Note: the PDK is modified. The flow below ran on IHP SG13G2 with a modified .lib file, in which the cells' delays, pin capacitances and power were randomly rescaled. The results are therefore not those of the original IHP SG13G2. The other PDK files (.lef, .gds, wire RC) are unchanged.

<file path="src/rtl/mdio_host_sequencer_if.sv">
// mdio_host_sequencer_if: host command, generator and response signals of the MDIO host sequencer
interface mdio_host_sequencer_if #(parameter int DEPTH = 4);
  logic                     cmd_valid;
  logic                     cmd_ready;
  logic [1:0]               cmd_op;
  logic [4:0]               cmd_phy;
  logic [4:0]               cmd_reg;
  logic [15:0]              cmd_wdata;
  logic                     cmd_err;
  logic                     start_stb;
  logic [31:0]              transaccion;
  logic                     mdc;
  logic                     mdio_in;
  logic                     rsp_valid;
  logic                     rsp_is_read;
  logic [15:0]              rsp_data;
  logic                     rsp_err;
  logic                     busy;
  logic [$clog2(DEPTH):0]   queue_count;
  modport slave (
    input  cmd_valid, cmd_op, cmd_phy, cmd_reg, cmd_wdata, mdc, mdio_in,
    output cmd_ready, cmd_err, start_stb, transaccion, rsp_valid, rsp_is_read, rsp_data, rsp_err, busy, queue_count
  );
  modport master (
    output cmd_valid, cmd_op, cmd_phy, cmd_reg, cmd_wdata, mdc, mdio_in,
    input  cmd_ready, cmd_err, start_stb, transaccion, rsp_valid, rsp_is_read, rsp_data, rsp_err, busy, queue_count
  );
endinterface

</file>
<file path="src/rtl/mdio_host_sequencer.sv">
// mdio_host_sequencer: queues MDIO commands, launches frames, tracks mdc and returns responses; MDIO_TIMEOUT_EN adds a RUN watchdog
module mdio_host_sequencer #(
  parameter int DEPTH       = 4,
  parameter int FRAME_MDC   = 64,
  parameter int TIMEOUT_CYC = 1024
) (
  input logic                  clk,
  input logic                  reset,
  mdio_host_sequencer_if.slave bus
);
  localparam int AW = $clog2(DEPTH);
  localparam int CW = $clog2(FRAME_MDC + 1);
  typedef enum logic [2:0] {IDLE, START, RUN, DONE, GAP} state_t;
  state_t        state_q, state_d;
  logic [31:0]   mem_q [DEPTH];
  logic [AW-1:0] wptr_q, wptr_d, rptr_q, rptr_d;
  logic [AW:0]   count_q, count_d;
  logic [31:0]   tq_q, tq_d, frame;
  logic [CW-1:0] cnt_q, cnt_d;
  logic [15:0]   sh_q, sh_d, rsp_data_q, rsp_data_d;
  logic          rsp_is_read_q, rsp_is_read_d, cmd_err_q, cmd_err_d, mdc_q;
  logic          full, acc, legal, push, pop, is_read, mdc_rise, done_go, timeout;
  always_comb begin
    full      = count_q == (AW + 1)'(DEPTH);
    acc       = bus.cmd_valid & ~full;
    legal     = bus.cmd_op == 2'b01 || bus.cmd_op == 2'b10;
    push      = acc & legal;
    frame     = {2'b01, bus.cmd_op, bus.cmd_phy, bus.cmd_reg, bus.cmd_op == 2'b01 ? {2'b10, bus.cmd_wdata} : 18'h0};
    is_read   = tq_q[29:28] == 2'b10;
    mdc_rise  = bus.mdc & ~mdc_q;
    pop       = state_q == IDLE && count_q != '0;
    wptr_d    = wptr_q + AW'(push);
    rptr_d    = rptr_q + AW'(pop);
    count_d   = count_q + (AW + 1)'(push) - (AW + 1)'(pop);
    cmd_err_d = acc & ~legal;
  end
  always_comb begin
    state_d = state_q;
    tq_d    = tq_q;
    cnt_d   = cnt_q;
    sh_d    = sh_q;
    case (state_q)
      IDLE: begin
        tq_d    = pop ? mem_q[rptr_q] : tq_q;
        state_d = pop ? START : IDLE;
      end
      START: begin
        cnt_d   = '0;
        sh_d    = '0;
        state_d = RUN;
      end
      RUN: begin
        cnt_d   = cnt_q + CW'(mdc_rise);
        sh_d    = mdc_rise && is_read && cnt_q >= CW'(FRAME_MDC - 16) ? {sh_q[14:0], bus.mdio_in} : sh_q;
        state_d = cnt_d == CW'(FRAME_MDC) || timeout ? DONE : RUN;
      end
      DONE:    state_d = GAP;
      GAP:     state_d = bus.mdc ? GAP : IDLE;
      default: state_d = IDLE;
    endcase
    done_go       = state_q == RUN && state_d == DONE;
    rsp_is_read_d = done_go ? is_read : rsp_is_read_q;
    rsp_data_d    = done_go ? (timeout ? 16'hFFFF : is_read ? sh_d : 16'h0) : rsp_data_q;
  end
  always_ff @(posedge clk or negedge reset) begin
    if (!reset) begin
      state_q       <= IDLE;
      wptr_q        <= '0;
      rptr_q        <= '0;
      count_q       <= '0;
      tq_q          <= '0;
      cnt_q         <= '0;
      sh_q          <= '0;
      rsp_data_q    <= '0;
      rsp_is_read_q <= 1'b0;
      cmd_err_q     <= 1'b0;
      mdc_q         <= 1'b0;
    end else begin
      state_q       <= state_d;
      wptr_q        <= wptr_d;
      rptr_q        <= rptr_d;
      count_q       <= count_d;
      tq_q          <= tq_d;
      cnt_q         <= cnt_d;
      sh_q          <= sh_d;
      rsp_data_q    <= rsp_data_d;
      rsp_is_read_q <= rsp_is_read_d;
      cmd_err_q     <= cmd_err_d;
      mdc_q         <= bus.mdc;
    end
  end
  always_ff @(posedge clk) begin
    if (push) mem_q[wptr_q] <= frame;
  end
`ifdef MDIO_TIMEOUT_EN
  localparam int TW = $clog2(TIMEOUT_CYC + 1);
  logic [TW-1:0] wd_q, wd_d;
  logic          rsp_err_q, rsp_err_d;
  always_comb begin
    wd_d      = state_q == RUN && !mdc_rise ? wd_q + 1'b1 : '0;
    timeout   = state_q == RUN && !mdc_rise && wd_d == TW'(TIMEOUT_CYC);
    rsp_err_d = done_go ? timeout : rsp_err_q;
  end
  always_ff @(posedge clk or negedge reset) begin
    if (!reset) begin
      wd_q      <= '0;
      rsp_err_q <= 1'b0;
    end else begin
      wd_q      <= wd_d;
      rsp_err_q <= rsp_err_d;
    end
  end
  assign bus.rsp_err = rsp_err_q;
`else
  assign timeout     = 1'b0;
  assign bus.rsp_err = 1'b0;
`endif
  assign bus.cmd_ready   = ~full;
  assign bus.cmd_err     = cmd_err_q;
  assign bus.start_stb   = state_q == START;
  assign bus.transaccion = tq_q;
  assign bus.rsp_valid   = state_q == DONE;
  assign bus.rsp_is_read = rsp_is_read_q;
  assign bus.rsp_data    = rsp_data_q;
  assign bus.busy        = state_q != IDLE || count_q != '0;
  assign bus.queue_count = count_q;
endmodule

</file>
<file path="src/flat_wrapper.sv">
// flat-port wrapper written by rule: the top's interface ports become plain ports
module mdio_host_sequencer_flat 
#(
  parameter int DEPTH       = 4,
  parameter int FRAME_MDC   = 64,
  parameter int TIMEOUT_CYC = 1024
)
  (clk, reset, bus_cmd_valid, bus_cmd_op, bus_cmd_phy, bus_cmd_reg, bus_cmd_wdata, bus_mdc, bus_mdio_in, bus_cmd_ready, bus_cmd_err, bus_start_stb, bus_transaccion, bus_rsp_valid, bus_rsp_is_read, bus_rsp_data, bus_rsp_err, bus_busy, bus_queue_count);
  mdio_host_sequencer_if #(.DEPTH(DEPTH)) bus_i ();
  input logic clk;
  input logic reset;
  input wire logic [$bits(bus_i.cmd_valid)-1:0] bus_cmd_valid;
  input wire logic [$bits(bus_i.cmd_op)-1:0] bus_cmd_op;
  input wire logic [$bits(bus_i.cmd_phy)-1:0] bus_cmd_phy;
  input wire logic [$bits(bus_i.cmd_reg)-1:0] bus_cmd_reg;
  input wire logic [$bits(bus_i.cmd_wdata)-1:0] bus_cmd_wdata;
  input wire logic [$bits(bus_i.mdc)-1:0] bus_mdc;
  input wire logic [$bits(bus_i.mdio_in)-1:0] bus_mdio_in;
  output wire logic [$bits(bus_i.cmd_ready)-1:0] bus_cmd_ready;
  output wire logic [$bits(bus_i.cmd_err)-1:0] bus_cmd_err;
  output wire logic [$bits(bus_i.start_stb)-1:0] bus_start_stb;
  output wire logic [$bits(bus_i.transaccion)-1:0] bus_transaccion;
  output wire logic [$bits(bus_i.rsp_valid)-1:0] bus_rsp_valid;
  output wire logic [$bits(bus_i.rsp_is_read)-1:0] bus_rsp_is_read;
  output wire logic [$bits(bus_i.rsp_data)-1:0] bus_rsp_data;
  output wire logic [$bits(bus_i.rsp_err)-1:0] bus_rsp_err;
  output wire logic [$bits(bus_i.busy)-1:0] bus_busy;
  output wire logic [$bits(bus_i.queue_count)-1:0] bus_queue_count;
  assign bus_i.cmd_valid = bus_cmd_valid;
  assign bus_i.cmd_op = bus_cmd_op;
  assign bus_i.cmd_phy = bus_cmd_phy;
  assign bus_i.cmd_reg = bus_cmd_reg;
  assign bus_i.cmd_wdata = bus_cmd_wdata;
  assign bus_i.mdc = bus_mdc;
  assign bus_i.mdio_in = bus_mdio_in;
  assign bus_cmd_ready = bus_i.cmd_ready;
  assign bus_cmd_err = bus_i.cmd_err;
  assign bus_start_stb = bus_i.start_stb;
  assign bus_transaccion = bus_i.transaccion;
  assign bus_rsp_valid = bus_i.rsp_valid;
  assign bus_rsp_is_read = bus_i.rsp_is_read;
  assign bus_rsp_data = bus_i.rsp_data;
  assign bus_rsp_err = bus_i.rsp_err;
  assign bus_busy = bus_i.busy;
  assign bus_queue_count = bus_i.queue_count;
  mdio_host_sequencer #(.DEPTH(DEPTH), .FRAME_MDC(FRAME_MDC), .TIMEOUT_CYC(TIMEOUT_CYC)) u_core (.clk(clk), .reset(reset), .bus(bus_i));
endmodule
</file>
<file path="config.mk">
export PLATFORM = ihp-sg13g2
export DESIGN_NAME = mdio_host_sequencer_flat
export DESIGN_NICKNAME = d
export VERILOG_FILES = /design/src/rtl/mdio_host_sequencer_if.sv /design/src/rtl/mdio_host_sequencer.sv /design/src/flat_wrapper.sv
export SDC_FILE = /design/constraint.sdc
export NUM_CORES = 1
export LEC_CHECK = 0
export BUFFER_PORTS_ARGS = -buffer_cell sg13g2_buf_4
export CORE_ASPECT_RATIO = 0.75
export CORE_MARGIN = 24
export CORE_UTILIZATION = 55
export DETAILED_ROUTE_END_ITERATION = 8
export LIB_FILES = /design/modified/sg13g2_stdcell_typ_1p20V_25C.lib
export PLACE_DENSITY = 0.78
export RECOVER_POWER = 25
export SYNTH_ARGS = -nofsm -noshare
export SYNTH_HDL_FRONTEND = slang
export SYNTH_SLANG_ARGS = --single-unit
</file>
<file path="constraint.sdc">
create_clock -name clk -period 4.1 [get_ports clk]
set_clock_uncertainty 0.15 [all_clocks]
set_input_delay 0.82 -clock clk [delete_from_list [all_inputs] [get_ports clk]]
set_output_delay 0.82 -clock clk [all_outputs]
set_load 0.03 [all_outputs]
</file>
<file path="ihp-sg13g2_excerpts/config.mk">
# Some lines of ihp-sg13g2/config.mk
# The design's config.mk overrides what is set with ?=.
export DONT_USE_CELLS += \
sg13g2_lgcp_1 \
sg13g2_sighold \
sg13g2_slgcp_1 \
sg13g2_dfrbp_2
export MIN_ROUTING_LAYER    ?= Metal2
export MAX_ROUTING_LAYER    ?= Metal5
</file>
<file path="ihp-sg13g2_excerpts/tech.lef">
# Some lines of ihp-sg13g2/lef/sg13g2_tech.lef
LAYER Metal2
  TYPE ROUTING ;
  DIRECTION VERTICAL ;
  PITCH 0.48 ;
  WIDTH 0.20 ;
END Metal2
LAYER Metal3
  TYPE ROUTING ;
  DIRECTION HORIZONTAL ;
  PITCH 0.42 ;
  WIDTH 0.20 ;
END Metal3
LAYER Metal4
  TYPE ROUTING ;
  DIRECTION VERTICAL ;
  PITCH 0.48 ;
  WIDTH 0.20 ;
END Metal4
LAYER Metal5
  TYPE ROUTING ;
  DIRECTION HORIZONTAL ;
  PITCH 0.42 ;
  WIDTH 0.20 ;
END Metal5
# Some lines of ihp-sg13g2/lef/sg13g2_stdcell.lef
SITE CoreSite
  CLASS CORE ;
  SIZE 0.48 BY 3.78 ;
END CoreSite
</file>
<file path="ihp-sg13g2_excerpts/setRC.tcl">
# Some lines of ihp-sg13g2/setRC.tcl
# Resistance in kohm and capacitance in pF, per um of wire. Final timing uses extracted values instead.
set_layer_rc -layer Metal2 -resistance 2.53519E-03 -capacitance 1.69121E-04
set_layer_rc -layer Metal3 -resistance 1.54329E-03 -capacitance 1.82832E-04
set_layer_rc -layer Metal4 -resistance 6.31424E-04 -capacitance 1.66454E-04
set_layer_rc -layer Metal5 -resistance 6.84051E-04 -capacitance 8.57431E-05
set_wire_rc -signal -resistance 2.07259E-03 -capacitance 1.73072E-04
set_wire_rc -clock -resistance 2.48603E-03 -capacitance 1.44812E-04
</file>
<file path="ihp-sg13g2_excerpts/modified/cells.lib">
/* modified .lib: these are not the original PDK's values */
/* Excerpt of the modified library that the flow read. It holds, for a selection of cell families,
   the type with the most instances after synthesis of run 1. It also covers part of the worst setup
   path after synthesis of run 1. Delay tables are given for some arcs of that path, cut to the rows
   and columns near its slews and loads. Where several tables fit an arc's edges, the slowest sets
   its delay; tables that set no delay on this path are left out. Further tables are examples, with
   their first few index points only. Everything else is left out. */
/* /design/modified/sg13g2_stdcell_typ_1p20V_25C.lib (modified) */
library (sg13g2_stdcell_typ_1p20V_25C) {
  delay_model : table_lookup;
  capacitive_load_unit (1,pf);
  leakage_power_unit : "1pW";
  time_unit : "1ns";
  voltage_unit : "1V";
  nom_voltage : 1.2;
  power_lut_template (POWER_7x7ds1) {
    variable_1 : input_transition_time;
    variable_2 : total_output_net_capacitance;
  }
  lu_table_template (TIMING_DELAY_7x7ds1) {
    variable_1 : input_net_transition;
    variable_2 : total_output_net_capacitance;
  }
  power_lut_template (passive_POWER_7x1ds1) {
    variable_1 : input_transition_time;
  }
  cell (sg13g2_a21o_1) {
    area : 12.7008;
    cell_leakage_power : 121.888;
    pin (X) {
      direction : "output";
      function : "((A1*A2)+B1)";
    }
    pin (A1) {
      direction : "input";
      capacitance : 0.00252735;
      rise_capacitance : 0.00252028;
      fall_capacitance : 0.00253443;
    }
    pin (A2) {
      direction : "input";
      capacitance : 0.00261083;
      rise_capacitance : 0.00265179;
      fall_capacitance : 0.00256985;
    }
    pin (B1) {
      direction : "input";
      capacitance : 0.00244742;
      rise_capacitance : 0.00250724;
      fall_capacitance : 0.0023876;
    }
  }
  cell (sg13g2_a221oi_1) {
    area : 14.5152;
    pin (Y) {
      direction : "output";
      function : "!((A1*A2)+(B1*B2)+C1)";
      timing () {
        related_pin : "B1";
        timing_sense : negative_unate;
        timing_type : combinational;
        when : "(A1 * !A2 * B2 * !C1)";
        cell_rise (TIMING_DELAY_7x7ds1) {
          index_1 ("0.0186, 0.0966");
          index_2 ("0.001, 0.0234");
          values ( \
            "0.083029, 0.257722", \
            "0.106231, 0.283577" \
          );
        }
      }
    }
    pin (A1) {
      direction : "input";
      capacitance : 0.00275889;
      rise_capacitance : 0.00273536;
      fall_capacitance : 0.00278242;
    }
    pin (A2) {
      direction : "input";
      capacitance : 0.0027923;
      rise_capacitance : 0.00283721;
      fall_capacitance : 0.0027474;
    }
    pin (B1) {
      direction : "input";
      capacitance : 0.00271981;
      rise_capacitance : 0.00271208;
      fall_capacitance : 0.00272755;
    }
    pin (B2) {
      direction : "input";
      capacitance : 0.00280915;
      rise_capacitance : 0.00286928;
      fall_capacitance : 0.00274902;
    }
    pin (C1) {
      direction : "input";
      capacitance : 0.00265599;
      rise_capacitance : 0.00272803;
      fall_capacitance : 0.00258394;
    }
  }
  cell (sg13g2_and2_1) {
    area : 9.072;
    cell_leakage_power : 86.6943;
    pin (X) {
      direction : "output";
      function : "(A*B)";
      timing () {
        related_pin : "A";
        timing_sense : positive_unate;
        timing_type : combinational;
        cell_rise (TIMING_DELAY_7x7ds1) {
          index_1 ("0.0186, 0.0966, 0.174");
          index_2 ("0.001, 0.0234");
          values ( \
            "0.0596677, 0.121574", \
            "0.0886385, 0.151421", \
            "0.10765, 0.171176" \
          );
        }
      }
    }
    pin (A) {
      direction : "input";
      capacitance : 0.00213575;
      rise_capacitance : 0.00213727;
      fall_capacitance : 0.00213422;
    }
    pin (B) {
      direction : "input";
      capacitance : 0.00213034;
      rise_capacitance : 0.00217518;
      fall_capacitance : 0.0020855;
    }
  }
  cell (sg13g2_buf_16) {
    area : 45.36;
    pin (X) {
      direction : "output";
      function : "A";
      timing () {
        related_pin : "A";
        timing_sense : positive_unate;
        timing_type : combinational;
        cell_fall (TIMING_DELAY_7x7ds1) {
          index_1 ("0.0186, 0.0966");
          index_2 ("0.001, 0.3744, 0.624");
          values ( \
            "0.0555482, 0.114013, 0.145475", \
            "0.0881382, 0.147741, 0.179126" \
          );
        }
      }
    }
    pin (A) {
      direction : "input";
      capacitance : 0.0127874;
      rise_capacitance : 0.0130018;
      fall_capacitance : 0.012573;
    }
  }
  cell (sg13g2_buf_4) {
    area : 14.5152;
    cell_leakage_power : 273.257;
    pin (X) {
      direction : "output";
      function : "A";
      timing () {
        related_pin : "A";
        timing_sense : positive_unate;
        timing_type : combinational;
        cell_fall (TIMING_DELAY_7x7ds1) {
          index_1 ("0.0186, 0.0966");
          index_2 ("0.001, 0.0936");
          values ( \
            "0.0549512, 0.111448", \
            "0.0878637, 0.145248" \
          );
        }
      }
    }
    pin (A) {
      direction : "input";
      capacitance : 0.00277661;
      rise_capacitance : 0.0028944;
      fall_capacitance : 0.00265883;
    }
  }
  cell (sg13g2_buf_8) {
    area : 23.5872;
    pin (X) {
      direction : "output";
      function : "A";
      timing () {
        related_pin : "A";
        timing_sense : positive_unate;
        timing_type : combinational;
        cell_rise (TIMING_DELAY_7x7ds1) {
          index_1 ("0.0966, 0.174");
          index_2 ("0.001, 0.1872");
          values ( \
            "0.0824371, 0.147572", \
            "0.104083, 0.170945" \
          );
        }
        cell_fall (TIMING_DELAY_7x7ds1) {
          index_1 ("0.0186, 0.0966, 0.174");
          index_2 ("0.001, 0.1872, 0.312");
          values ( \
            "0.0554759, 0.113154, 0.144586", \
            "0.0881742, 0.146917, 0.178402", \
            "0.109945, 0.170592, 0.202089" \
          );
        }
      }
    }
    pin (A) {
      direction : "input";
      capacitance : 0.00642433;
      rise_capacitance : 0.00653164;
      fall_capacitance : 0.00631704;
    }
  }
  cell (sg13g2_dfrbpq_1) {
    area : 48.9888;
    cell_leakage_power : 372.677;
    pin (Q) {
      direction : "output";
      function : "IQ";
      timing () {
        related_pin : "CLK";
        timing_sense : non_unate;
        timing_type : rising_edge;
        cell_rise (TIMING_DELAY_7x7ds1) {
          index_1 ("0.0186, 0.0966, 0.174");
          index_2 ("0.001, 0.0234");
          values ( \
            "0.207895, 0.294669", \
            "0.257864, 0.345404", \
            "0.292004, 0.379383" \
          );
        }
      }
    }
    pin (CLK) {
      direction : "input";
      capacitance : 0.00210496;
      rise_capacitance : 0.00225671;
      fall_capacitance : 0.00192791;
      internal_power () {
        rise_power (passive_POWER_7x1ds1) {
          index_1 ("0.0186, 0.0966");
          values ( \
            "0.00850604, 0.00820859" \
          );
        }
      }
    }
    pin (D) {
      direction : "input";
      capacitance : 0.00107891;
      rise_capacitance : 0.00107124;
      fall_capacitance : 0.00108659;
    }
    pin (RESET_B) {
      direction : "input";
      capacitance : 0.00386586;
      rise_capacitance : 0.00387341;
      fall_capacitance : 0.00385957;
    }
    ff (IQ,IQN) {
      clear : "RESET_B'";
      clocked_on : "CLK";
      next_state : "D";
    }
  }
  cell (sg13g2_inv_1) {
    area : 5.4432;
    cell_leakage_power : 50.4026;
    pin (Y) {
      direction : "output";
      function : "!(A)";
      timing () {
        related_pin : "A";
        timing_sense : negative_unate;
        timing_type : combinational;
        cell_rise (TIMING_DELAY_7x7ds1) {
          index_1 ("0.0186, 0.0966");
          index_2 ("0.001, 0.0234");
          values ( \
            "0.0326979, 0.134986", \
            "0.0633351, 0.202533" \
          );
        }
      }
    }
    pin (A) {
      direction : "input";
      capacitance : 0.00278143;
      rise_capacitance : 0.00283162;
      fall_capacitance : 0.00273124;
    }
  }
  cell (sg13g2_mux2_1) {
    area : 18.144;
    cell_leakage_power : 125.633;
    pin (X) {
      direction : "output";
      function : "(!S*A0)+(S*A1)";
      timing () {
        related_pin : "A0";
        timing_sense : positive_unate;
        timing_type : combinational;
        cell_rise (TIMING_DELAY_7x7ds1) {
          index_1 ("0.0186, 0.0966");
          index_2 ("0.001, 0.0234");
          values ( \
            "0.080873, 0.153164", \
            "0.117227, 0.189858" \
          );
        }
      }
      internal_power () {
        related_pin : "S";
        rise_power (POWER_7x7ds1) {
          index_1 ("0.0186, 0.0966");
          index_2 ("0.001, 0.0234");
          values ( \
            "0.00889523, 0.00926822", \
            "0.00880572, 0.0091598" \
          );
        }
      }
    }
    pin (A0) {
      direction : "input";
      capacitance : 0.0020298;
      rise_capacitance : 0.0020608;
      fall_capacitance : 0.0019988;
    }
    pin (A1) {
      direction : "input";
      capacitance : 0.00210577;
      rise_capacitance : 0.00213664;
      fall_capacitance : 0.00207489;
    }
    pin (S) {
      direction : "input";
      capacitance : 0.00368673;
      rise_capacitance : 0.00372051;
      fall_capacitance : 0.00365294;
    }
  }
  cell (sg13g2_nand2_1) {
    area : 7.2576;
    cell_leakage_power : 62.5591;
    pin (Y) {
      direction : "output";
      function : "!(A*B)";
      internal_power () {
        related_pin : "B";
        rise_power (POWER_7x7ds1) {
          index_1 ("0.0186, 0.0966, 0.174");
          index_2 ("0.001, 0.0234");
          values ( \
            "0.00128516, 0.00138236", \
            "0.00118465, 0.00129268", \
            "0.0012613, 0.00125205" \
          );
        }
      }
    }
    pin (A) {
      direction : "input";
      capacitance : 0.00230874;
      rise_capacitance : 0.00234211;
      fall_capacitance : 0.00227538;
    }
    pin (B) {
      direction : "input";
      capacitance : 0.0023825;
      rise_capacitance : 0.00247682;
      fall_capacitance : 0.00228816;
    }
  }
  cell (sg13g2_nand2b_1) {
    area : 9.072;
    pin (Y) {
      direction : "output";
      function : "!(!A_N*B)";
      timing () {
        related_pin : "A_N";
        timing_sense : positive_unate;
        timing_type : combinational;
        cell_fall (TIMING_DELAY_7x7ds1) {
          index_1 ("0.0186, 0.0966");
          index_2 ("0.001, 0.0234");
          values ( \
            "0.0720478, 0.182489", \
            "0.109087, 0.22021" \
          );
        }
      }
    }
    pin (A_N) {
      direction : "input";
      capacitance : 0.00179374;
      rise_capacitance : 0.00181768;
      fall_capacitance : 0.00176981;
    }
    pin (B) {
      direction : "input";
      capacitance : 0.0024203;
      rise_capacitance : 0.00251497;
      fall_capacitance : 0.00232563;
    }
  }
  cell (sg13g2_nor2_1) {
    area : 7.2576;
    cell_leakage_power : 38.974;
    pin (Y) {
      direction : "output";
      function : "!(A+B)";
      timing () {
        related_pin : "A";
        timing_sense : negative_unate;
        timing_type : combinational;
        cell_rise (TIMING_DELAY_7x7ds1) {
          index_1 ("0.0186, 0.0966");
          index_2 ("0.001, 0.0234");
          values ( \
            "0.0549517, 0.226521", \
            "0.0859499, 0.267292" \
          );
        }
      }
    }
    pin (A) {
      direction : "input";
      capacitance : 0.00209807;
      rise_capacitance : 0.0020784;
      fall_capacitance : 0.00211773;
    }
    pin (B) {
      direction : "input";
      capacitance : 0.00201415;
      rise_capacitance : 0.00206501;
      fall_capacitance : 0.00196328;
    }
  }
  cell (sg13g2_o21ai_1) {
    area : 9.072;
    cell_leakage_power : 122.841;
    pin (Y) {
      direction : "output";
      function : "!((A1+A2)*B1)";
      timing () {
        related_pin : "A1";
        timing_sense : negative_unate;
        timing_type : combinational;
        cell_rise (TIMING_DELAY_7x7ds1) {
          index_1 ("0.0186, 0.0966");
          index_2 ("0.001, 0.0234");
          values ( \
            "0.108283, 0.362276", \
            "0.154464, 0.414772" \
          );
        }
      }
    }
    pin (A1) {
      direction : "input";
      capacitance : 0.00229265;
      rise_capacitance : 0.00235564;
      fall_capacitance : 0.00222967;
    }
    pin (A2) {
      direction : "input";
      capacitance : 0.00227161;
      rise_capacitance : 0.00239873;
      fall_capacitance : 0.00214449;
    }
    pin (B1) {
      direction : "input";
      capacitance : 0.00218255;
      rise_capacitance : 0.00224374;
      fall_capacitance : 0.00212136;
    }
  }
  cell (sg13g2_or2_1) {
    area : 9.072;
    cell_leakage_power : 63.1923;
    pin (X) {
      direction : "output";
      function : "(A+B)";
      timing () {
        related_pin : "A";
        timing_sense : positive_unate;
        timing_type : combinational;
        cell_rise (TIMING_DELAY_7x7ds1) {
          index_1 ("0.0186, 0.0966, 0.174");
          index_2 ("0.001, 0.0234");
          values ( \
            "0.0563667, 0.122341", \
            "0.0935304, 0.160028", \
            "0.117497, 0.184864" \
          );
        }
      }
    }
    pin (A) {
      direction : "input";
      capacitance : 0.00232062;
      rise_capacitance : 0.00231174;
      fall_capacitance : 0.0023295;
    }
    pin (B) {
      direction : "input";
      capacitance : 0.00215929;
      rise_capacitance : 0.00220802;
      fall_capacitance : 0.00211055;
    }
  }
  cell (sg13g2_tiehi) {
    area : 7.2576;
    cell_leakage_power : 52.8402;
    pin (L_HI) {
      direction : "output";
      function : "1";
    }
  }
  cell (sg13g2_xor2_1) {
    area : 14.5152;
    cell_leakage_power : 179.272;
    pin (X) {
      direction : "output";
      function : "(A^B)";
      timing () {
        related_pin : "A";
        timing_sense : non_unate;
        timing_type : combinational;
        cell_rise (TIMING_DELAY_7x7ds1) {
          index_1 ("0.0186, 0.0966, 0.174");
          index_2 ("0.001, 0.0234, 0.039");
          values ( \
            "0.0645988, 0.209734, 0.309136", \
            "0.0960736, 0.246144, 0.34587", \
            "0.115335, 0.276793, 0.377354" \
          );
        }
      }
    }
    pin (A) {
      direction : "input";
      capacitance : 0.00597508;
      rise_capacitance : 0.0060462;
      fall_capacitance : 0.00590396;
    }
    pin (B) {
      direction : "input";
      capacitance : 0.00534103;
      rise_capacitance : 0.00542544;
      fall_capacitance : 0.00525663;
    }
  }
}
</file>
(results with the modified .lib)
## Yosys cells after proc, flatten, opt, wreduce, memory -nomap -nowiden

Memories as Yosys holds them, arrays and structs flattened. A register that Yosys moved wholly into a read port is not among the register bits.
Index checks and enable logic that the tools add are counted.

| word-level totals | value |
|---|---|
| bits in registers | 84 |
| RAM bits | 120 |
| bits of input ports | 33 |
| output and inout port bits | 58 |
| logic and storage cells | 58 |
| memories kept | 1 |

Memories:

| name | depth | width | rd ports | clocked after memory_dff | wr ports | RTL line | text |
|---|---|---|---|---|---|---|---|
| u_core.mem_q | 4 | 30 | 1 | 1 | 1 | mdio_host_sequencer.sv:15 | `logic [31:0] mem_q [DEPTH];` |

| cells by class | value |
|---|---|
| add/sub/neg operators | 5 |
| order comparisons | 1 |
| equality and inequality tests | 10 |
| multiplexer cells | 11 |
| bitwise logic cells | 7 |
| reductions and logical operators | 12 |

Operators with widths:

| operator | number |
|---|---|
| $mux W16 | 2 |
| $pmux W16 S2 | 1 |
| $mux W18 | 1 |
| $pmux W3 S5 | 1 |
| $pmux W7 S2 | 1 |
| $eq A3 B2 Y1 const B | 3 |
| $add A7 B1 Y7 | 1 |
| $eq A7 B7 Y1 const B | 1 |
| $ge A7 B6 Y1 const B | 1 |
| $eq A3 B3 Y1 const B | 2 |
| $reduce_bool A3 Y1 | 2 |
| $add A2 B1 Y2 | 2 |
| $and A1 B1 Y1 | 4 |
| $eq A2 B2 Y1 const B | 2 |
| $logic_and A1 B1 Y1 | 4 |
| $mux W1 | 4 |
| $add A3 B1 Y3 | 1 |
| $eq A3 B1 Y1 const B | 1 |
| $logic_not A3 Y1 | 1 |
| $mux W3 | 1 |
| $not A1 Y1 | 3 |
| $sub A3 B1 Y3 | 1 |
| $eq A2 B1 Y1 const B | 1 |
| $logic_or A1 B1 Y1 | 2 |
| 3 further kinds | 3 |

## Logic depth before layout (Yosys ltp)

Gate-level depths: netlist of run 1.

| depth | value |
|---|---|
| depth in word-level cells | 8 |
| gate-level depth with buffers | 10 |
| mapped depth without buffers | 6 |

## Least setup slack after synthesis of run 1

Ideal clock, no wire load.

| path | value |
|---|---|
| kind | in2reg |
| start | input port bus_cmd_op[1] |
| end | memory u_core.mem_q[0][2] (netlist bit) |
| library setup time | 185 ps |
| arrival time | 1600 ps |
| data required time | 3765 ps |
| path slack | 2165 ps |
| cell stages on the path | 9 |
| buffers on the path | 5 |
| cell sequence | buf_8 nand2b_1 a221oi_1 buf_8 nand3b_1 buf_4 buf_16 buf_16 o21ai_1 |

| on the way | value |
|---|---|
| longest elaborated chain between the ends | 5 |
| elaborated cells between the ends (all ways) | 7 |
| classes of those cells | 2 x eq/ne; 3 x mux; 1 x bitwise; 1 x reduce/logical |

RTL lines:

| what | RTL line | text |
|---|---|---|
| from (decl) | flat_wrapper.sv:13 | `input wire logic [$bits(bus_i.cmd_op)-1:0] bus_cmd_op;` |
| $eq A2 B1 Y1 / $eq A2 B2 Y1 (equally long branches) | mdio_host_sequencer.sv:26, mdio_host_sequencer.sv:28 |  |
| $logic_or A1 B1 Y1 | mdio_host_sequencer.sv:26 | `legal = bus.cmd_op == 2'b01 \|\| bus.cmd_op == 2'b10;` |
| $and A1 B1 Y1 | mdio_host_sequencer.sv:27 | `push = acc & legal;` |
| $mux W1 | mdio_host_sequencer.sv:93 | `if (push) mem_q[wptr_q] <= frame;` |
| $mux W1 (not written as such) | mdio_host_sequencer.sv:93 |  |
| to (decl) | mdio_host_sequencer.sv:15 |  |

Parallel ways exist; a longest one is shown, timed or not.

## Worst setup path in the final report of run 1

| path | value |
|---|---|
| start | input port bus_cmd_op[0] |
| end | memory u_core.mem_q[3][5] (netlist bit) |

Same word-level chain as after synthesis.

## Cells and area after synthesis of run 1, for the excerpt's cell types

Instances and area:

| library cell | number | area of all instances (µm²) |
|---|---|---|
| dfrbpq_1 | 198 | 9699.8 |
| nand2_1 | 146 | 1059.6 |
| o21ai_1 | 101 | 916.3 |
| mux2_1 | 84 | 1524.1 |
| buf_4 | 16 | 232.2 |
| a21o_1 | 12 | 152.4 |
| and2_1 | 12 | 108.9 |
| nor2_1 | 10 | 72.6 |
| buf_16 | 8 | 362.9 |
| buf_8 | 8 | 188.7 |
| nand2b_1 | 7 | 63.5 |
| inv_1 | 6 | 32.7 |
| xor2_1 | 4 | 58.1 |
| a221oi_1 | 3 | 43.5 |
| or2_1 | 3 | 27.2 |
| tiehi | 1 | 7.3 |
| other types (22) | 109 | 1897.5 |
| total | 728 | 16447.2 |

## Cell delays on the worst setup path before layout of run 1

Ideal clock, no wire load.

| launch | value |
|---|---|
| kind | in2reg |
| input arrival | 0.8200 ns |

Arcs:

| library cell | pins | edges | input transition (ns) | output load (pF) | cell delay (ns) | arrival at the output (ns) |
|---|---|---|---|---|---|---|
| buf_8 | A -> X | fall -> fall | 0.0000 | 0.0125 | 0.0512 | 0.8712 |
| nand2b_1 | A_N -> Y | fall -> fall | 0.0174 | 0.0048 | 0.0901 | 0.9613 |
| a221oi_1 | B1 -> Y | fall -> rise | 0.0494 | 0.0065 | 0.1356 | 1.0969 |
| buf_8 | A -> X | rise -> rise | 0.1317 | 0.0283 | 0.1019 | 1.1988 |
| nand3b_1 | C -> Y | rise -> fall | 0.0287 | 0.0027 | 0.0847 | 1.2835 |
| buf_4 | A -> X | fall -> fall | 0.0631 | 0.0145 | 0.0820 | 1.3655 |
| buf_16 | A -> X | fall -> fall | 0.0244 | 0.0475 | 0.0652 | 1.4308 |
| buf_16 | A -> X | fall -> fall | 0.0220 | 0.0235 | 0.0605 | 1.4913 |
| o21ai_1 | A1 -> Y | fall -> rise | 0.0181 | 0.0011 | 0.1088 | 1.6000 |

| end of the path | value |
|---|---|
| arrival time | 1.6000 ns |
| data required time | 3.7652 ns |
| path slack | 2.1652 ns |

(results with the modified .lib)
==> results of run 1 <==
==> flip-flops by register name (all words and copies together), names as in the netlist, 3 cells and up <==
| signal | flops |
|---|---|
| u_core.mem_q | 116 |
| u_core.bus.rsp_data | 16 |
| u_core.state_q | 3 |
| u_core.bus.transaccion | 30 |
| u_core.cnt_q | 7 |
| u_core.sh_q | 16 |
| u_core.bus.queue_count | 3 |
==> worst register-to-register path, delay by kind of cell, from the launching register on <==
family / cells / stage delay, ns
buffers and inverters: 3 / 0.69
muxes: 1 / 0.21
and+or+nand+nor: 2 / 0.76
DFF: 1 / 0.25
==> layout by cell type, fill, tap and decap left out, types with 2 or more instances in the layout <==
cell type and instances:
a21o_1 12, a21oi_1 5, a221oi_1 3, a22oi_1 10, and2_1 12, and4_1 2, buf_1 75, buf_16 16
buf_2 7, buf_4 84, buf_8 33, dfrbpq_1 198, inv_1 8, mux2_1 84, mux4_1 29, nand2_1 146
nand2b_1 7, nand3_1 4, nand3b_1 3, nand4_1 2, nor2_1 11, nor2b_1 4, nor3_1 5, o21ai_1 101
or2_1 3, tiehi 116, tielo 3, xnor2_1 3, xor2_1 4
==> path summary, 6_finish.rpt <==
kind,cells after the start,slack [ns],from,to
max,10,1.65,bus_cmd_op[0],u_core.mem_q[3][5]
min,2,0.23,u_core.mem_q[2][3],u_core.mem_q[2][3]
max reg2reg,6,1.87,u_core.state_q[1],u_core.bus.transaccion[11]
min reg2reg,2,0.23,u_core.mem_q[2][3],u_core.mem_q[2][3]
max in group asynchronous,5,2.44,reset,u_core.bus.transaccion[11]
min in group asynchronous,1,0.63,reset,u_core.bus.rsp_data[8]
==> where the power goes <==
part           internal (µW)  switching (µW)
registers               2750             235
clock network           1260             485
logic                    866             627
total                   4870            1350
==> layout make-up <==
cell class                 instances  area, µm²  share of cell area [%]
multi-input combinational        457       5640                    28.8
inverter                           8       43.5                   0.222
timing repair buffer             160       1770                    9.05
tie                              119        864                    4.41
sequential                       198       9700                    49.5
clock buffer                      55       1560                    7.96
==> stage by stage <==
step / cells / power (µW)
finish: 997 / 6220
global route: 997 / 6520
CTS: 997 / 6260
detailed placement: 942 / 4500
global placement: 942 / 4450
floorplan: 845 / 4080
==> kinds of logic (layout without fill, tap and decap cells) <==
logic type	count (synthesis)	after routing	share of synthesized area, %
buffers and inverters	71	223	6.61
XOR/XNOR	7	7	0.618
multiplexers	113	113	16.0
other	2	119	0.0883
flip-flops	198	198	59.0
AND/OR/NAND/NOR	206	206	10.0
AO/OA/AOI/OAI	131	131	7.70
==> routing by layer <==
metal,up-vias,track usage [%]
Metal5,-,0
Metal4,2,0.0887
Metal3,56,13.9
Metal2,2689,16.7
Metal1,3129,-
==> flow_summary.yaml, run 1 <==
outcome:
  status: "complete, but fails checks"
  violations: "fanout limit"
clocking:
  htreeDepth: 5
  hold_buffers: 0
  clk_pin_slew_ns: 0.02
  cts_tree: "done"
  clock_sinks: 198
  clk_latency_ns: 0.29
  cts_max_path_buffers: 3
  cts_setup_buffers: 0
  cts_resized: 0
  root_buffer: "buf_8"
  cts_inserted_buffers: 49
timing:
  tightestPinTransition_ns: 0.581
  worst_slack_ns: 1.65
  drv_slew: 0
  whs_ns: 0.226
  tns_ns: 0
  rsz0062_at_grt: "false"
  hold_viol: 0
  final.period_utilization_pct: 59.7
  slew_headroom_pct: 76.8
  drv_fanout: 1
  setup_viol: 0
  finalCriticalPeriod_ns: 2.45
  fmax_mhz: 408
grt:
  antenna_found_initial: 0
  grt_max_degree: 17
  grt_usage_pct: 7.60
  grt_pass1_wl_mm: 43.8
  gr-total-overflow: 0
  grt_pass1_vias: 6358
routing:
  wl_metal3_mm: 13.8
  drt-pass1-iter-count: 4
  post_drt_wl_per_cell_um: 28.2
  drc: 0
  viasPerCell: 5.89
  antenna_left: 0
  dr_total_vias: 5876
  wl_mm: 28.1
  drtIter0Drc: 260
  routed.top_layer: "Metal5"
  drt-metal2-wl_mm: 14.0
  wl_metal4_um: 259
worst_setup_path:
  cp-end-kind: "flop"
  crit_top_cell: "buf_1"
  crit_buf_inv: 6
  worstSetupPathType: "input port to flop"
  critPathMaxStageDelay_ns: 0.24
  critPathLaunchType: "input port"
  slowest_stage: "a221oi_1"
  path_cells: "buf_1 > nand2b_1 > a221oi_1 > buf_1 > nand3_1 > buf_1 > buf_1 > buf_1 > buf_1 > o21ai_1"
  arrival_ns: 2.37
  required_ns: 4.02
  crit_fanout: 8
  crit_family: "buffers and inverters"
synth:
  netlist_area_um2: 16400
  synth_cell_types: 38
  synthTopCellsByArea: "dfrbpq_1, mux2_1, mux4_1"
  synthFlopType: "dfrbpq_1"
  yosysTopAreaCell: "dfrbpq_1"
  yosys-top-cells-count: "dfrbpq_1, nand2_1, o21ai_1, mux2_1, mux4_1"
  ys_ff_latch: 198
  ys_seq_area_share_pct: 59.0
  synth_area_per_cell_um2: 22.6
  synth_cells: 728
  yosysWarnings: 1
  synth_top_area_share_pct: 59.0
  synth_most_common_cell: "dfrbpq_1"
floorplanning:
  fp.dieH_um: 198
  die_w_um: 248
  core_um2: 28700
  rows: 38
  ios: 91
  nWellTaps: 0
  dieArea_um2: 49000
  initial_utilization_pct: 57.3
finish:
  syn_to_final_growth_pct: 19.0
  layout-drive-gt1-share_pct: 14.5
  antenna_cells: 0
  final_core_util_pct: 68.3
  n_fill_cell: 1255
  fin_area_um2: 19600
  nets: 1026
placement:
  hpwlAfterDp_mm: 21.5
  dp_slack_ns: 1.41
  portBuffers: 87
  placed_area_um2: 18100
  gp_congestion: 0.531
power:
  ir_drop_mv: 3.10
  power_density_nw_per_um2: 318
  leakage_uw: 0.611
min_path:
  hold_path_class: "flop to flop"
job:
  drv_cap: 0
Note: power is estimated with default switching activity, not from simulation.
==> run 2, diff against run 1 <==
- CORE_UTILIZATION: 55 -> 53
- clock period: 4.1 -> 2 ns (I/O delays scaled with it)
(results with the modified .lib)
==> flow_summary.yaml, run 2 (same netlist as run 1, synthesis figures left out) <==
outcome:
  status: "complete, but fails checks"
  violations: "fanout limit"
placement:
  portBuffers: 87
  gp_congestion: 0.519
  dp_slack_ns: -0.0531
  hpwlAfterDp_mm: 21.9
timing:
  setup_viol: 0
  slew_headroom_pct: 85.9
  tightestPinTransition_ns: 0.354
  drv_slew: 0
  drv_fanout: 1
  rsz0062_at_grt: "false"
  fmax_mhz: 580
  final.period_utilization_pct: 86.2
  hold_viol: 0
  worst_slack_ns: 0.276
  finalCriticalPeriod_ns: 1.72
grt:
  grt_pass1_wl_mm: 45.1
  grt_pass1_vias: 6523
  antenna_found_initial: 0
  grt_usage_pct: 7.73
  gr-total-overflow: 0
  grt_max_degree: 17
routing:
  drtIter0Drc: 277
  wl_mm: 29.1
  viasPerCell: 5.90
  antenna_left: 0
  drt-pass1-iter-count: 4
  dr_total_vias: 6021
  drc: 0
  post_drt_wl_per_cell_um: 28.5
finish:
  syn_to_final_growth_pct: 20.3
  layout-drive-gt1-share_pct: 15.6
  antenna_cells: 0
  mostFrequentLayoutCells: "dfrbpq_1, nand2_1, tiehi, o21ai_1, buf_1"
  top_register: "u_core.mem_q"
  n_fill_cell: 1312
  largest_reg_flops: 116
  final_common_cell: "dfrbpq_1"
  nets: 1050
job:
  drv_cap: 0
clocking:
  cts_inserted_buffers: 49
  clk_latency_ns: 0.28
  htreeDepth: 5
  cts_max_path_buffers: 3
  clock_sinks: 198
  hold_buffers: 0
  clk_pin_slew_ns: 0.02
  root_buffer: "buf_8"
  cts_tree: "done"
power:
  ir_drop_mv: 8.68
  clkPwrFrac_pct: 27.9
  intPower_uw: 10000
  p_comb_share_pct: 24.5
  power_uw: 12800
  switching_share_pct: 21.9
  power_density_nw_per_um2: 649
  p_switching_uw: 2800
  leakage_uw: 0.679
  power_frac_seq_pct: 47.6
worst_setup_path:
  critPathMaxStageDelay_ns: 0.25
  required_ns: 1.45
  path_cells: "nor2b_2 > nand2_1 > inv_4 > buf_4"
  cp-end-kind: "primary output"
  crit_buf_inv: 2
  slowest_stage: "dfrbpq_1"
  arrival_ns: 1.17
  crit_family: "simple AND/OR/NAND/NOR gates"
  crit_fanout: 5
  worstSetupPathType: "flop to primary output"
  critPathLaunchType: "flop"
floorplanning:
  rows: 39
  core_um2: 29900
  dieArea_um2: 50400
  initial_utilization_pct: 54.9
  nWellTaps: 0
  fp.dieH_um: 201
  ios: 91
  die_w_um: 251
min_path:
  hold_path_class: "input port to flop"
-- run 2: changes by cell type in the layout (fill, tap and decap cells not counted), sizes merged --
cell / before / now
buf: 215 / 239
-- run 2: metrics by stage --
stage | std cells | cell area (µm²) | hold slack (ns) | util (%) | TNS [ns]
CTS | 1019 | 19800 | 0.0477 | 66.1 | 0
finish | 1021 | 19800 | 0.0918 | 66.1 | 0
global route | 1021 | 19800 | 0.0826 | 66.1 | 0
global placement | 964 | 18200 | 0.211 | 60.9 | 0
detailed placement | 964 | 18200 | 0.221 | 60.9 | -0.289
floorplan | 845 | 17300 | 0.197 | - | 0
-- run 2: worst reg2reg max path, stage delays in order (launching register included) --
cell and delay [ns]:
dfrbpq_1 0.26, inv_2 0.16, nand2_1 0.16, nor2_1 0.26, buf_2 0.18, buf_1 0.16
mux2_1 0.21
-- run 2: repair_timing --
item | CTS | global route
setup buffers | 0 | 2
resized for setup | 0 | 0
endpoints found under the setup margin | 0 | 1
-- run 2: area by class of cell --
type,count,area [µm²],share of cell area (%)
clock buffer,55,1560,7.88
inverter,8,50.8,0.257
multi-input combinational,457,5650,28.5
sequential,198,9700,49.0
tie,119,864,4.36
timing repair buffer,184,1970,9.96
-- run 2: final timing paths --
path,start,to,slack [ns],depth (start not counted)
worst max-delay path,u_core.state_q[0],bus_start_stb,0.28,4
worst min-delay path,bus_mdc,u_core.mdc_q,0.09,1
worst max register to register,u_core.state_q[1],u_core.bus.transaccion[12],0.30,6
worst min register to register,u_core.mem_q[1][9],u_core.mem_q[1][9],0.23,2
max in group asynchronous,reset,u_core.bus.transaccion[18],0.83,4
min in group asynchronous,reset,u_core.bus.rsp_data[1],0.23,1
-- run 2: routing by layer --
layer,GRT usage [%],routed length (µm),up-vias
Metal1,-,-,3178
Metal2,17.2,14200,2754
Metal3,13.9,14300,86
Metal4,0.0964,511,3
Metal5,0,17,-
-- run 2: power by group through the flow --
stage / clock, µW / combinational [µW] / sequential (µW)
after floorplan: 0 / 2280 / 6090
after CTS: 3600 / 3170 / 6120
final: 3580 / 3150 / 6110
after global routing: 3770 / 3420 / 6230
after detailed placement: 0 / 3120 / 6140
after global placement: 0 / 3060 / 6100
==> run 3, diff against run 2 <==
- BUFFER_PORTS_ARGS: -buffer_cell sg13g2_buf_4 -> -buffer_cell sg13g2_buf_2
- CORE_UTILIZATION: 53 -> 55
- SLEW_MARGIN: unset -> 40
- clock period: 2 -> 1.6 ns (I/O delays scaled with it)
(results with the modified .lib)
==> flow_summary.yaml, run 3 (same netlist as run 1, synthesis figures left out) <==
outcome:
  violations: "fanout limit"
  status: "complete, but fails checks"
grt:
  grt_pass1_vias: 6521
  grt_usage_pct: 7.54
  grt_pass1_wl_mm: 43.3
  antenna_found_initial: 0
  grt_max_degree: 17
  gr-total-overflow: 0
finish:
  top_register: "u_core.mem_q"
  mostFrequentLayoutCells: "dfrbpq_1, nand2_1, buf_2, tiehi, o21ai_1"
  multi_input_area_um2: 5660
  largest_reg_flops: 116
  syn_to_final_growth_pct: 19.2
  nets: 1075
  antenna_cells: 0
  n_fill_cell: 1262
  layout-drive-gt1-share_pct: 19.2
  final_common_cell: "dfrbpq_1"
  regArea_um2: 9700
worst_setup_path:
  required_ns: 1.54
  startpoint: "u_core.bus.transaccion[29]"
  rr_startpoint: "u_core.bus.transaccion[29]"
  critPathLaunchType: "flop"
  cp-end-kind: "flop"
  arrival_ns: 1.44
  crit_fanout: 7
  worstSetupPathType: "flop to flop"
  r2r_setup_slack_ns: 0.10
placement:
  dp_slack_ns: -0.0328
  hpwlAfterDp_mm: 21.0
  gp_congestion: 0.535
  portBuffers: 87
timing:
  final.period_utilization_pct: 93.4
  worst_slack_ns: 0.105
  tns_ns: 0
  slew_headroom_pct: 90.0
  setup_viol: 0
  drv_fanout: 1
  finalCriticalPeriod_ns: 1.50
  drv_slew: 0
  fmax_mhz: 669
  tightestPinTransition_ns: 0.251
  hold_viol: 0
power:
  leakage_uw: 0.605
  power_density_nw_per_um2: 810
  ir_drop_mv: 9.05
clocking:
  cts_tree: "done"
  cts_inserted_buffers: 49
  cts_max_path_buffers: 3
  root_buffer: "buf_8"
  clock_sinks: 198
  htreeDepth: 5
  clk_latency_ns: 0.29
  clk_pin_slew_ns: 0.02
floorplanning:
  fp.dieH_um: 198
  ios: 91
  core_um2: 28700
  rows: 38
  nWellTaps: 0
  dieArea_um2: 49000
  initial_utilization_pct: 57.3
  die_w_um: 248
routing:
  antenna_left: 0
  drc: 0
  viasPerCell: 5.70
  wl_mm: 27.8
  drtIter0Drc: 213
  post_drt_wl_per_cell_um: 26.6
  dr_total_vias: 5961
  drt-pass1-iter-count: 4
min_path:
  hold_path_class: "input port to flop"
  min-delay-start: "bus_cmd_valid"
job:
  drv_cap: 0
## run 3: cell types whose count changed in the layout (fill, tap and decap cells not counted), sizes merged
cell and delta:
buf +24, dlygate4sd3 +1
## run 3: cell type report
type	instances	area share, %
multi-input cells	457	28.9
flip-flops and latches	198	49.5
clock buffers	55	7.95
repair buffers	209	8.99
inverters	8	0.278
tie cells	119	4.40
## run 3: worst paths after layout
check                                          end  cells after the start
min in group asynchronous   u_core.bus.rsp_data[2]                      2
min                             u_core.bus.cmd_err                      2
min reg2reg                    u_core.mem_q[3][29]                      2
max                        u_core.bus.rsp_data[15]                      6
max reg2reg                u_core.bus.rsp_data[15]                      6
max in group asynchronous         u_core.wptr_q[0]                      3
## run 3: through the flow
step | power (µW) | instance area [µm²] | std cells | util [%] | hold WS [ns]
2_1_floorplan | 10500 | 17300 | 845 | - | 0.197
3_3_place_gp | 11300 | 17900 | 982 | 62.6 | 0.211
3_5_place_dp | 11400 | 17900 | 982 | 62.6 | 0.219
4_1_cts | 15900 | 19500 | 1038 | 68.1 | 0.0339
5_1_grt | 16600 | 19600 | 1046 | 68.4 | 0.0361
6_report | 15900 | 19600 | 1046 | 68.4 | 0.0556
## run 3: what timing repair did
action | 4_1_cts | 5_1_grt
setup buffers | 0 | 8
hold buffers | 1 | 0
endpoints found under the hold margin | 1 | 0
endpoints found under the setup margin | 0 | 36
resized for setup | 0 | 9
## run 3: critical path: stages, from the launching register on
cell	delay, ns
dfrbpq_1	0.27
nor2b_2	0.18
and3_1	0.14
and2_1	0.14
buf_2	0.12
mux2_1	0.17
o21ai_1	0.14
## run 3: layer usage
metal   GRT usage (%)  vias up  wire length, µm
Metal1              -     3236                -
Metal2           17.2     2671            14300
Metal3           13.4       54            13300
Metal4              0        0              244
Metal5              0        -                0
## run 3: power breakdown
| group | internal, µW | switching [µW] |
|---|---|---|
| logic | 2210 | 1660 |
| clock network | 3230 | 1210 |
| registers | 7040 | 534 |
